===== config.mk =====
export PLATFORM = ihp-sg13g2
export DESIGN_NAME = instruction_fetch_unit
export DESIGN_NICKNAME = d
export VERILOG_FILES = /design/src/rtl/instruction_fetch_unit_pkg.sv /design/src/rtl/instruction_fetch_unit_next_pc.sv /design/src/rtl/instruction_fetch_unit.sv
export SDC_FILE = /design/constraint.sdc
export NUM_CORES = 1
export LEC_CHECK = 0
export ABC_AREA = 1
export BUFFER_PORTS_ARGS = -buffer_cell sg13g2_buf_2
export CORE_ASPECT_RATIO = 0.5
export CORE_UTILIZATION = 39
export DETAILED_ROUTE_END_ITERATION = 8
export PLACE_DENSITY = 0.73
export SETUP_SLACK_MARGIN = 0.15
export SLEW_MARGIN = 10
export SYNTH_ARGS = -nofsm -noshare
export SYNTH_HDL_FRONTEND = slang
export SYNTH_HIERARCHICAL = 1
export SYNTH_SLANG_ARGS = --single-unit
export TNS_END_PERCENT = 20

===== constraint.sdc =====
create_clock -name clk -period 2.1 [get_ports clk]
set_clock_uncertainty 0.15 [all_clocks]
set_input_delay 0.42 -clock clk [delete_from_list [all_inputs] [get_ports clk]]
set_output_delay 0.42 -clock clk [all_outputs]
set_load 0.01 [all_outputs]

===== src/rtl/instruction_fetch_unit_pkg.sv =====
// Shared definitions for the instruction fetch unit: address width, jump opcode
// and the fetch sequencer state encoding.
package instruction_fetch_unit_pkg;

   localparam int ADDR_W = 8;
   localparam logic [5:0] J_OPCODE = 6'b000010;

   typedef enum logic [1:0] {
      IDLE = 2'd0,
      RUN  = 2'd1,
      DONE = 2'd2
   } state_t;

   // Unconditional jumps are recognised purely by the top opcode field.
   function automatic logic is_jump(input logic [5:0] opcode);
      return opcode == J_OPCODE;
   endfunction

endpackage


===== src/rtl/instruction_fetch_unit_next_pc.sv =====
// Combinational next-PC selection: a redirect beats everything, a captured jump
// replaces the PC with its low byte, any other capture steps by one.
module next_pc_mux
   import instruction_fetch_unit_pkg::*;
(
   input  logic [ADDR_W-1:0] pc,
   input  logic              capture,
   input  logic              jump,
   input  logic [ADDR_W-1:0] jump_target,
   input  logic              redirect,
   input  logic [ADDR_W-1:0] redirect_target,
   output logic [ADDR_W-1:0] next_pc
);

   // Without a capture or redirect the PC simply holds (stall, end of program).
   always_comb begin
      next_pc = pc;
      if (redirect) begin
         next_pc = redirect_target;
      end else if (capture) begin
         next_pc = jump ? jump_target : pc + 1'b1;
      end
   end

endmodule


===== src/rtl/instruction_fetch_unit.sv =====
// Instruction fetch unit: walks the program from RESET_PC to PROG_LEN, hands each
// word to decode through a single-entry registered stage, and follows jumps/redirects.
module instruction_fetch_unit
   import instruction_fetch_unit_pkg::*;
#(
   parameter logic [ADDR_W-1:0] PROG_LEN = 8'd22,
   parameter logic [ADDR_W-1:0] RESET_PC = 8'd0
)
(
   input  logic              clk,
   input  logic              reset,
   input  logic              start,
   output logic              imem_memread,
   output logic [ADDR_W-1:0] imem_address,
   input  logic [31:0]       imem_readdata,
   output logic [31:0]       instr,
   output logic [ADDR_W-1:0] instr_pc,
   output logic              instr_valid,
   input  logic              instr_ready,
   input  logic              redirect,
   input  logic [ADDR_W-1:0] redirect_target,
   output logic              done
);

   state_t            state;
   state_t            next_state;
   logic [ADDR_W-1:0] pc;
   logic [ADDR_W-1:0] mux_pc;
   logic              running;
   logic              at_end;
   logic              take_redirect;
   logic              capture;
   logic              restart;

   assign running       = (state == RUN);
   assign at_end        = (pc == PROG_LEN);
   assign take_redirect = running && redirect;
   assign capture       = running && !redirect && !at_end && (!instr_valid || instr_ready);
   assign restart       = !running && start;

   assign imem_memread  = running;
   assign imem_address  = pc;
   assign done          = (state == DONE);

   next_pc_mux u_next_pc_mux (
      .pc              (pc),
      .capture         (capture),
      .jump            (is_jump(imem_readdata[31:26])),
      .jump_target     (imem_readdata[ADDR_W-1:0]),
      .redirect        (take_redirect),
      .redirect_target (redirect_target),
      .next_pc         (mux_pc)
   );

   always_ff @(posedge clk or posedge reset) begin
      if (reset) begin
         state <= IDLE;
      end else begin
         state <= next_state;
      end
   end

   // A redirect landing on PROG_LEN is only judged at the following edge.
   always_comb begin
      next_state = state;
      case (state)
         IDLE:    if (start) next_state = RUN;
         RUN:     if (!redirect && at_end) next_state = DONE;
         DONE:    if (start) next_state = RUN;
         default: next_state = IDLE;
      endcase
   end

   always_ff @(posedge clk or posedge reset) begin
      if (reset) begin
         pc          <= RESET_PC;
         instr       <= 32'h0;
         instr_pc    <= '0;
         instr_valid <= 1'b0;
      end else if (restart) begin
         pc          <= RESET_PC;
         instr_valid <= 1'b0;
      end else begin
         pc <= mux_pc;
         if (take_redirect) begin
            instr_valid <= 1'b0;
         end else if (capture) begin
            instr       <= imem_readdata;
            instr_pc    <= pc;
            instr_valid <= 1'b1;
         end else if (instr_valid && instr_ready) begin
            instr_valid <= 1'b0;
         end
      end
   end

endmodule


# Yosys cells after proc, flatten, opt, wreduce, memory -nomap -nowiden
# Index checks and enable logic that the tools add are counted.
[totals] regBits=51 inputBits=45
[classes] addsub=1 eq_ne=6 n_mux=11 bitwise_logic=2 reduce_logical=18
[ops] operator="$mux W8" n=4
[ops] operator="$add A8 B1 Y8 const B" n=1
[ops] operator="$eq A8 B5 Y1 const B" n=1
[ops] operator="$logic_and A1 B1 Y1" n=7
[ops] operator="$eq A6 B2 Y1 const B" n=1
[ops] operator="$logic_not A1 Y1" n=4
[ops] operator="$mux W1" n=4
[ops] operator="$mux W2" n=2
[ops] operator="$ne A2 B1 Y1 const B" n=2
[ops] operator="$pmux W2 S2" n=1
[ops] operator="$reduce_bool A4 Y1" n=1
[ops] operator="$reduce_and A3 Y1" n=1
[ops] operator="$reduce_bool A3 Y1" n=1
[ops] operator="$eq A2 B1 Y1 const B" n=1
[ops] operator="$eq A2 B2 Y1 const B" n=1
[ops] operator="$logic_not A2 Y1" n=1
[ops] operator="$not A1 Y1" n=2
[ops] operator="$reduce_and A2 Y1" n=1
[ops] operator="$reduce_or A2 Y1" n=1
[ops] operator="$logic_or A1 B1 Y1" n=1

# Logic depth before layout (Yosys ltp)
# Gate-level depths: netlist of the first run.
[logic_depth] ltp_word=7 depth_mapped=14 depth_no_buf=12

# Cells and area by module
# The synthesis of the first run kept the hierarchy.
[by_module_without_submodules] module="instruction_fetch_unit" n_inst=1 cells_each=236 area_per_inst_um2=4494.3
[by_module_without_submodules] module="next_pc_mux" n_inst=1 cells_each=71 area_per_inst_um2=596.9

# Least setup slack after synthesis of the first run
# Ideal clock, no wire load.
[synth_path] path_kind="input-to-reg" startpoint="input instr_ready" endpoint="register pc[1] (netlist: imem_address[1])" setup_ns=0.124 arrival_time_ns=1.418 required_time_ns=1.826 setup_slack_ns=0.408 cell_stages=12 path_cell_list="inv_1 a21oi_2 nand3_1 buf_8 buf_16 inv_1 inv_1 a21oi_1 or2_2 nand3_1 o21ai_1 nor2b_1"
[synth_between] elab_chain_len=3
[synth_lines] element="from (decl)" line="instruction_fetch_unit.sv:19" rtl="input logic instr_ready,"
[synth_lines] element="$logic_or A1 B1 Y1" line="instruction_fetch_unit.sv:38" rtl="assign capture = running && !redirect && !at_end && (!instr_valid || instr_ready);"
[synth_lines] element="$logic_and A1 B1 Y1" line="instruction_fetch_unit.sv:38"
[synth_lines] element="via capture" line="instruction_fetch_unit.sv:32" rtl="logic capture;"
[synth_lines] element="$reduce_bool A3 Y1 (no line)"
[synth_lines] element="to (signal assigned)" line="instruction_fetch_unit.sv:84" rtl="pc <= mux_pc;"
[synth_lines] element="to (decl)" line="instruction_fetch_unit.sv:27" rtl="logic [ADDR_W-1:0] pc;"
# The timed path passes the listed nets, and every way through them passes these cells.
# A chain may end at the register's enable or synchronous reset.

# Worst setup path after layout of the first run
[layout_path] startpoint="register pc[4] (netlist: imem_address[4])" endpoint="register instr[20]"
[layout_between] elab_chain_len=5
[layout_lines] element="$eq A8 B5 Y1" line="instruction_fetch_unit.sv:36" rtl="assign at_end = (pc == PROG_LEN);"
[layout_lines] element="$logic_not A1 Y1" line="instruction_fetch_unit.sv:38"
[layout_lines] element="$logic_and A1 B1 Y1 (2 in a row)" line="instruction_fetch_unit.sv:38"
[layout_lines] element="$reduce_and A3 Y1 (no line)"
[layout_lines] element="to (signal assigned)" line="instruction_fetch_unit.sv:88" rtl="instr <= imem_readdata;"
[layout_lines] element="to (decl)" line="instruction_fetch_unit.sv:16" rtl="output logic [31:0] instr,"
# No other way between the ends.

==> flow_summary.json, run 1 <==
{
  "slew_headroom": 0.904,
  "wl_metal4_um": 116,
  "finalCriticalPeriod_ns": 1.67,
  "firstDrtPassIters": 4,
  "pwr-share-comb": 0.327,
  "drv_fanout": 0,
  "dp_hpwl_mm": 8.52,
  "post-cts-setup-buffer-count": 0,
  "final_util": 0.477,
  "synth_seq_cells": 51,
  "r2r-start": "imem_address[4]$_DFF_PP0_",
  "grt_pass1_wl_mm": 16.5,
  "metal3_length_mm": 4.11,
  "grt_pass1_vias": 2534,
  "syn_avg_cell_area_um2": 16.6,
  "vias": 2378,
  "die-width_um": 197,
  "ir_drop_uv": 10300,
  "worst_pin_slew_ns": 0.241,
  "p_per_area_nw_per_um2": 652,
  "rsz0062_at_grt": "false",
  "tns_ns": 0,
  "antennaDiodeCount": 0,
  "drc": 0,
  "synth_top_area_frac": 0.491,
  "cp_data_arrival_time_ns": 1.57,
  "port_buffers": 95,
  "most-common-layout-cells": "95 x buf_2, 78 x nand2_2, 51 x dfrbpq_1",
  "worstPathRequired_ns": 2.00,
  "fmax_ghz": 0.598,
  "viasPerCell": 5.48,
  "syn2layout_area_growth_pct": 20.1,
  "ff2ff_path_depth": 9,
  "cp-startpoint": "imem_address[4]$_DFF_PP0_",
  "swShare": 0.290,
  "cts_resized": 0,
  "synth_top_area_cell": "dfrbpq_1",
  "numClockSinks": 51,
  "ctsHoldBuffers": 0,
  "cts_buffers": 9,
  "clock_latency_ns": 0.17,
  "cp-start-kind": "flop",
  "drt_wl_total_mm": 10.3,
  "num-nets-final": 476,
  "yosysSeqAreaShare": 0.491,
  "netlist_area_um2": 5090,
  "antenna_found_initial": 0,
  "p_clk_frac": 0.140,
  "slew_viol_final": 0,
  "grt_overflow": 0,
  "grt_max_degree": 9,
  "die_h_um": 116,
  "place_congestion": 0.469,
  "synth_fp_nets": 352,
  "min_delay_path_depth": 2,
  "final_antenna_net_count": 0,
  "cts.clk_slew.worst_paths_ns": 0.03,
  "critPathKind": "flop to flop",
  "yosysUniqueCellTypes": 24,
  "pwr-share-seq": 0.533,
  "drive_gt1_frac": 0.435,
  "worstHoldStart": "instr[17]$_DFFE_PP0P_",
  "switchingPower_mw": 1.16,
  "max_cap_viol_count": 0,
  "htreeDepth": 3,
  "setup-violations-final": 0,
  "n_tap_cell": 0,
  "cts_root_buf": "buf_8",
  "dieArea_um2": 22800,
  "yosys_warnings": 4,
  "dr.first_iter.drc_count": 79,
  "grt_util_all_layers": 0.0605,
  "postSynthCellCount": 307,
  "status": "finished clean",
  "timing.final.crit_share": 0.796,
  "cts_tree": "built",
  "wl_per_cell_um": 23.8,
  "leakagePower_nw": 447,
  "core_um2": 12800,
  "io_pins": 96,
  "synth.area.top_cells": "dfrbpq_1 49%, nand2_2 17%, nand4_1 8.8%",
  "worstPathMaxFanout": 8,
  "rows": 21,
  "clockBufferDepth": 2,
  "final_common_cell": "buf_2",
  "start_util": 0.398,
  "wl_metal2_mm": 6.09,
  "finalHoldViolCount": 0,
  "hold_class": "flop to flop",
  "critPathCaptureType": "flop",
  "intPower_mw": 2.83
}
## stage by stage
stage                     instance area, µm²  setup WS [ns]  power, mW  instances  hold WS [ns]
final                                   6110          0.428       3.99        434         0.135
after global routing                    6110          0.228       4.22        434         0.146
after CTS                               6110          0.417       4.02        434         0.138
after detailed placement                5870          0.279       3.46        420         0.129
after global placement                  5870          0.323       3.44        420         0.125
after floorplan                         5090          0.408       3.04        307         0.140
## cell usage after synthesis
master / number
a21o_1: 2
a21oi_1: 12
a21oi_2: 1
and2_1: 1
buf_1: 8
buf_16: 4
buf_2: 5
buf_8: 3
dfrbpq_1: 51
inv_1: 25
inv_4: 1
nand2_1: 30
nand2_2: 78
nand2b_1: 2
nand3_1: 8
nand3b_1: 1
nand4_1: 41
nor2_1: 5
nor2_2: 3
nor2b_1: 10
nor3_2: 1
nor4_1: 1
o21ai_1: 13
or2_2: 1
## layer usage
layer   part of all wire  vias up  GRT usage
Metal2              0.59     1048      0.162
Metal5                 0        -          0
Metal1                 -     1308          -
Metal3              0.40       22     0.0883
Metal4             0.011        0          0
## power groups by stage
stage	clock (mW)	combinational (mW)	sequential [mW]
after floorplan	0	0.848	2.19
after global placement	0	1.30	2.13
after detailed placement	0	1.32	2.14
after CTS	0.568	1.33	2.13
after global routing	0.599	1.45	2.17
final	0.559	1.30	2.12
## final timing paths
check,to,slack [ns]
hold / removal,instr[17]$_DFFE_PP0P_,0.14
min in group asynchronous,instr_pc[6]$_DFFE_PP0P_,0.36
hold reg to reg,instr[17]$_DFFE_PP0P_,0.14
setup / recovery,instr[20]$_DFFE_PP0P_,0.43
setup reg to reg,instr[20]$_DFFE_PP0P_,0.43
max in group asynchronous,instr[19]$_DFFE_PP0P_,0.93
## area by class of cell
class | count | area, µm²
clock buffer | 9 | 212
inverter | 26 | 147
multi-input combinational | 210 | 2090
fill | 803 | 6690
clock inverter | 5 | 27.2
sequential | 51 | 2500
timing repair buffer | 133 | 1140
## sequential cells by signal, summed over array words and instances (netlist names)
register,count
state,2
instr_valid,1
imem_address,8
instr,32
instr_pc,8
## kinds of logic after synthesis
logic type,share of synthesized area
buffers and inverters,0.0987
flip-flops,0.491
AND/OR/NAND/NOR,0.358
AO/OA/AOI/OAI,0.0524
## worst max-delay path: stages (launching register included)
cell and delay (ns):
dfrbpq_1 0.25, nand2_1 0.10, nor2_2 0.07, nand2_2 0.11, nand3_1 0.07, buf_1 0.16, buf_1 0.24, buf_1 0.28
nand2_2 0.09, nand2_2 0.03
Note: power is estimated with default switching activity, not from simulation.
==> run 2, diff against run 1 <==
PLACE_DENSITY = 0.76   (was 0.73)
clock period = 1.4 ns   (was 2.1 ns; I/O delays follow)
==> run 2 against run 1 <==
Critical path depth is 3 higher. Global-route usage is 0.46 points higher. Critical endpoint is now imem_address[4]$_DFF_PP0_. Critical path type unchanged. Clock-buffer cell count increased by 2. Largest power group unchanged. Worst setup slack lost 0.35 ns. Sequential cell count unchanged. Register-to-register slack lost 0.35 ns. Via count increased by 7.0%.
==> flow_summary.json, run 2 (same netlist as run 1, synthesis figures left out) <==
{
  "status": "finished clean",
  "vias": 2544,
  "holdWs_ns": 0.134,
  "critPathCaptureType": "flop",
  "top_register": "instr",
  "drc": 0,
  "swShare": 0.293,
  "viasPerCell": 5.47,
  "rows": 21,
  "syn2layout_area_growth_pct": 29.6,
  "cts_tree": "built",
  "firstDrtPassIters": 4,
  "dieArea_um2": 22800,
  "wl_per_cell_um": 24.0,
  "rsz0062_at_grt": "true",
  "io_pins": 96,
  "final_common_cell": "buf_2",
  "slew_viol_final": 0,
  "dp_hpwl_mm": 9.05,
  "leakagePower_nw": 427,
  "cts_root_buf": "buf_8",
  "ir_drop_uv": 12900,
  "pwr-share-seq": 0.498,
  "fmax_ghz": 0.757,
  "slew_headroom": 0.913,
  "most-common-layout-cells": "110 x buf_2, 82 x nand2_2, 42 x dfrbpq_1",
  "reg2reg_slack_ns": 0.08,
  "port_buffers": 95,
  "ff_latch_area_um2": 2510,
  "start_util": 0.398,
  "finalCriticalPeriod_ns": 1.32,
  "wl_metal2_mm": 6.50,
  "critPathKind": "flop to flop",
  "timing.final.crit_share": 0.944,
  "clockBufferDepth": 2,
  "num-nets-final": 505,
  "antenna_found_initial": 0,
  "dr.first_iter.drc_count": 205,
  "multi_input_area_um2": 2120,
  "grt_pass1_vias": 2575,
  "grt_util_all_layers": 0.0651,
  "worstPathMaxFanout": 4,
  "intPower_mw": 4.49,
  "max_cap_viol_count": 0,
  "numClockSinks": 51,
  "largest_register_ffs": 32,
  "cts.clk_slew.worst_paths_ns": 0.03,
  "p_clk_frac": 0.138,
  "p_per_area_nw_per_um2": 961,
  "pwr-share-comb": 0.364,
  "final_util": 0.515,
  "n_tap_cell": 0,
  "highest_layer": "Metal4",
  "antennaDiodeCount": 0,
  "cts_buffers": 9,
  "fill_cells": 779,
  "drv_fanout": 0,
  "drive_gt1_frac": 0.525,
  "core_um2": 12800,
  "drt_wl_total_mm": 11.2,
  "final_antenna_net_count": 0,
  "metal3_length_mm": 4.38,
  "hold_class": "flop to flop",
  "wl_metal4_um": 298,
  "clock_latency_ns": 0.17,
  "worstPathRequired_ns": 1.30,
  "ctsHoldBuffers": 0,
  "cp_data_arrival_time_ns": 1.22,
  "switchingPower_mw": 1.86,
  "place_congestion": 0.471,
  "grt_pass1_wl_mm": 17.3,
  "cp-start-kind": "flop",
  "setup-violations-final": 0,
  "htreeDepth": 3,
  "finalHoldViolCount": 0,
  "worst_pin_slew_ns": 0.219,
  "grt_max_degree": 9,
  "grt_overflow": 0,
  "die-width_um": 197,
  "die_h_um": 116,
  "tns_ns": 0
}
[run 2: cell types whose count changed in the layout (fill, tap and decap cells not counted), moves of 4 or more]
| cell | delta |
|---|---|
| buf_2 | +15 |
| buf_4 | +12 |
| dfrbpq_2 | +9 |
| inv_2 | +5 |
| inv_1 | -8 |
| nand2_2 | +4 |
| nand2_1 | -4 |
| dfrbpq_1 | -9 |
[run 2: cell type report]
cell class / instances / share of cell area
Multi-Input combinational cell: 210 / 0.322
Clock inverter: 5 / 0.00413
Sequential cell: 51 / 0.381
Timing Repair Buffer: 162 / 0.229
Clock buffer: 11 / 0.0344
Inverter: 26 / 0.0294
[run 2: path summary, 6_finish.rpt]
| path | cells past startpoint | start | end |
|---|---|---|---|
| setup / recovery | 12 | imem_address[6]$_DFF_PP0_ | imem_address[4]$_DFF_PP0_ |
| hold / removal | 2 | instr[19]$_DFFE_PP0P_ | instr[19]$_DFFE_PP0P_ |
| setup reg to reg | 12 | imem_address[6]$_DFF_PP0_ | imem_address[4]$_DFF_PP0_ |
| hold reg to reg | 2 | instr[19]$_DFFE_PP0P_ | instr[19]$_DFFE_PP0P_ |
| max in group asynchronous | 5 | reset | instr[20]$_DFFE_PP0P_ |
| min in group asynchronous | 3 | reset | instr[30]$_DFFE_PP0P_ |
[run 2: per-stage QoR]
step | instance area [µm²] | power [mW] | setup slack, ns | instances
after floorplan | 5150 | 4.59 | 0.00921 | 307
after global placement | 6140 | 5.29 | -0.0578 | 444
after detailed placement | 6150 | 5.36 | -0.0655 | 445
after CTS | 6450 | 6.27 | 0.0906 | 462
after global routing | 6600 | 6.70 | -0.0167 | 465
final | 6600 | 6.34 | 0.0782 | 465
[run 2: metal layers]
| layer | vias up | global-route usage |
|---|---|---|
| Metal4 | 0 | 0.000978 |
| Metal1 | 1369 | - |
| Metal5 | - | 0 |
| Metal3 | 57 | 0.0952 |
| Metal2 | 1118 | 0.173 |
[run 2: critical path, cell delays in order, from the launching register on]
cell      delay [ns]
dfrbpq_2        0.18
inv_1           0.04
nand2_2         0.06
nor2_2          0.06
nand2_2         0.06
nand3_1         0.07
buf_4           0.12
inv_8           0.03
o21ai_1         0.08
buf_1           0.12
o21ai_1         0.06
a21oi_1         0.07
nor2b_1         0.09
[run 2: timing repair]
action,4_1_cts,5_1_grt
pin swaps,5,22
endpoints found under the setup margin,42,45
setup buffers,1,3
gates resized for setup,12,36
[run 2: power groups by stage]
stage	sequential, mW	combinational, mW	clock (mW)
floorplan	3.29	1.30	0
global route	3.21	2.56	0.938
finish	3.16	2.31	0.875
detailed placement	3.16	2.20	0
global placement	3.13	2.16	0
CTS	3.15	2.24	0.887
==> run 3, diff against run 2 <==
SETUP_SLACK_MARGIN = 0.05   (was 0.15)
==> run 3 against run 2 <==
Sequential share of layout area grew 0.14 points. Fmax grew 0.95%. Total power shrank 0.83%. Routed wire length fell by 0.63%. Final area shrank 0.66%. Critical endpoint unchanged. Final cell count unchanged. Register-to-register slack barely moved. Critical path type unchanged. First-iteration DRC count fell by 15%. Die area is the same. Sequential cell count unchanged. Core utilization down 0.34 points. Clock power down 0.7%.
==> flow_summary.json, run 3 (same netlist as run 1, synthesis figures left out) <==
{
  "grt_pass1_vias": 2567,
  "htreeDepth": 3,
  "vias": 2522,
  "p_clk_frac": 0.138,
  "grt_overflow": 0,
  "finalHoldViolCount": 0,
  "max_cap_viol_count": 0,
  "holdWs_ns": 0.135,
  "numClockSinks": 51,
  "cp-start-kind": "flop",
  "leakagePower_nw": 428,
  "worstPathMaxFanout": 4,
  "worstHoldStart": "instr[19]$_DFFE_PP0P_",
  "most-common-layout-cells": "110 x buf_2, 81 x nand2_2, 46 x buf_1, 46 x dfrbpq_1, 41 x nand4_1",
  "finalCriticalPeriod_ns": 1.31,
  "wl_per_cell_um": 23.9,
  "antennaDiodeCount": 0,
  "intPower_mw": 4.45,
  "die-width_um": 197,
  "wl_metal2_mm": 6.44,
  "rsz0062_at_grt": "true",
  "tns_ns": 0,
  "dp_slack_ns": -0.0655,
  "busiest_layer": "Metal2",
  "n_tap_cell": 0,
  "wl_metal4_um": 226,
  "post_dp_cell_area_um2": 6150,
  "port_buffers": 95,
  "ctsHoldBuffers": 0,
  "viasPerCell": 5.42,
  "ir_drop_uv": 39000,
  "critPathCaptureType": "flop",
  "grt_use_metal2": 0.173,
  "top_register": "instr",
  "num-nets-final": 505,
  "dr.first_iter.drc_count": 174,
  "final_antenna_net_count": 0,
  "die_h_um": 116,
  "timing.final.ws_setup_ns": 0.0906,
  "timing.final.crit_share": 0.935,
  "place_congestion": 0.471,
  "status": "finished clean",
  "drv_fanout": 0,
  "dieArea_um2": 22800,
  "io_pins": 96,
  "drive_gt1_frac": 0.501,
  "cts_buffers": 9,
  "cts_tree": "built",
  "hold_class": "flop to flop",
  "grt_max_degree": 9,
  "grt_use_metal4": 0,
  "pwr-share-comb": 0.361,
  "critPathKind": "flop to flop",
  "drc": 0,
  "cts.clk_slew.worst_paths_ns": 0.03,
  "dp_hpwl_mm": 9.05,
  "metal3_usage": 0.0949,
  "cp-startpoint": "imem_address[0]$_DFF_PP0_",
  "syn2layout_area_growth_pct": 28.7,
  "core_um2": 12800,
  "clockBufferDepth": 2,
  "final_area_um2": 6550,
  "worst_pin_slew_ns": 0.220,
  "reg2reg_slack_ns": 0.09,
  "switchingPower_mw": 1.84,
  "firstDrtPassIters": 4,
  "final_common_cell": "buf_2",
  "slew_viol_final": 0,
  "start_util": 0.398,
  "setup-violations-final": 0,
  "drt_wl_total_mm": 11.1,
  "cp_data_arrival_time_ns": 1.21,
  "swShare": 0.293,
  "clock_latency_ns": 0.17,
  "cts_root_buf": "buf_8",
  "total_power_mw": 6.29,
  "pwr-share-seq": 0.501,
  "rows": 21,
  "grt_util_all_layers": 0.0647,
  "fmax_ghz": 0.764,
  "antenna_found_initial": 0,
  "worstPathRequired_ns": 1.30,
  "grt_pass1_wl_mm": 17.3,
  "metal3_length_mm": 4.42,
  "p_per_area_nw_per_um2": 960,
  "r2r-start": "imem_address[0]$_DFF_PP0_",
  "slew_headroom": 0.912,
  "largest_register_ffs": 32
}
==> run 3: changes by cell type in the layout (fill, tap and decap cells not counted), moves of 2 or more <==
cell,previous run,this run
dfrbpq_1,42,46
a21oi_1,9,7
buf_1,39,46
buf_4,12,4
a21oi_2,4,6
dfrbpq_2,9,5
==> run 3: path summary, 6_finish.rpt <==
path	depth (start not counted)	end
setup / recovery	12	imem_address[4]$_DFF_PP0_
hold / removal	2	instr[19]$_DFFE_PP0P_
setup reg to reg	12	imem_address[4]$_DFF_PP0_
hold reg to reg	2	instr[19]$_DFFE_PP0P_
max in group asynchronous	5	instr[20]$_DFFE_PP0P_
min in group asynchronous	3	instr[30]$_DFFE_PP0P_
==> run 3: metal layers <==
metal / share of wire / up-vias
Metal2: 0.58 / 1111
Metal3: 0.40 / 41
Metal5: 0.0023 / -
Metal1: - / 1367
Metal4: 0.020 / 3
==> run 3: layout make-up <==
class / count / area [µm²]
fill: 782 / 6250
multi-input combinational: 210 / 2130
inverter: 26 / 192
clock buffer: 11 / 227
sequential: 51 / 2510
clock inverter: 5 / 27.2
timing repair buffer: 162 / 1470
==> run 3: worst max-delay path: stages (launching register included) <==
cell and delay (ns):
dfrbpq_2 0.19, inv_2 0.03, nand2_2 0.05, nor2_2 0.07
nand2_2 0.05, nand3_1 0.07, buf_4 0.11, inv_8 0.03
o21ai_1 0.08, buf_1 0.12, o21ai_1 0.06, a21oi_1 0.07
nor2b_1 0.09
==> run 3: power groups by stage <==
stage                     registers [mW]  logic, mW  clock network [mW]
after detailed placement            3.16       2.20                   0
final                               3.15       2.27               0.869
after CTS                           3.15       2.20               0.887
after global placement              3.13       2.16                   0
after global routing                3.20       2.52               0.937
after floorplan                     3.29       1.30                   0
==> run 3: metrics by stage <==
| stage | std cells | utilization |
|---|---|---|
| global placement | 444 | 0.480 |
| detailed placement | 445 | 0.480 |
| CTS | 461 | 0.501 |
| finish | 465 | 0.512 |
| global route | 465 | 0.512 |
| floorplan | 307 | - |
==> run 3: repair_timing <==
item,4_1_cts,5_1_grt
setup endpoints to repair,10,41
resized for setup,2,29
pin swaps,0,15
setup buffers,0,4
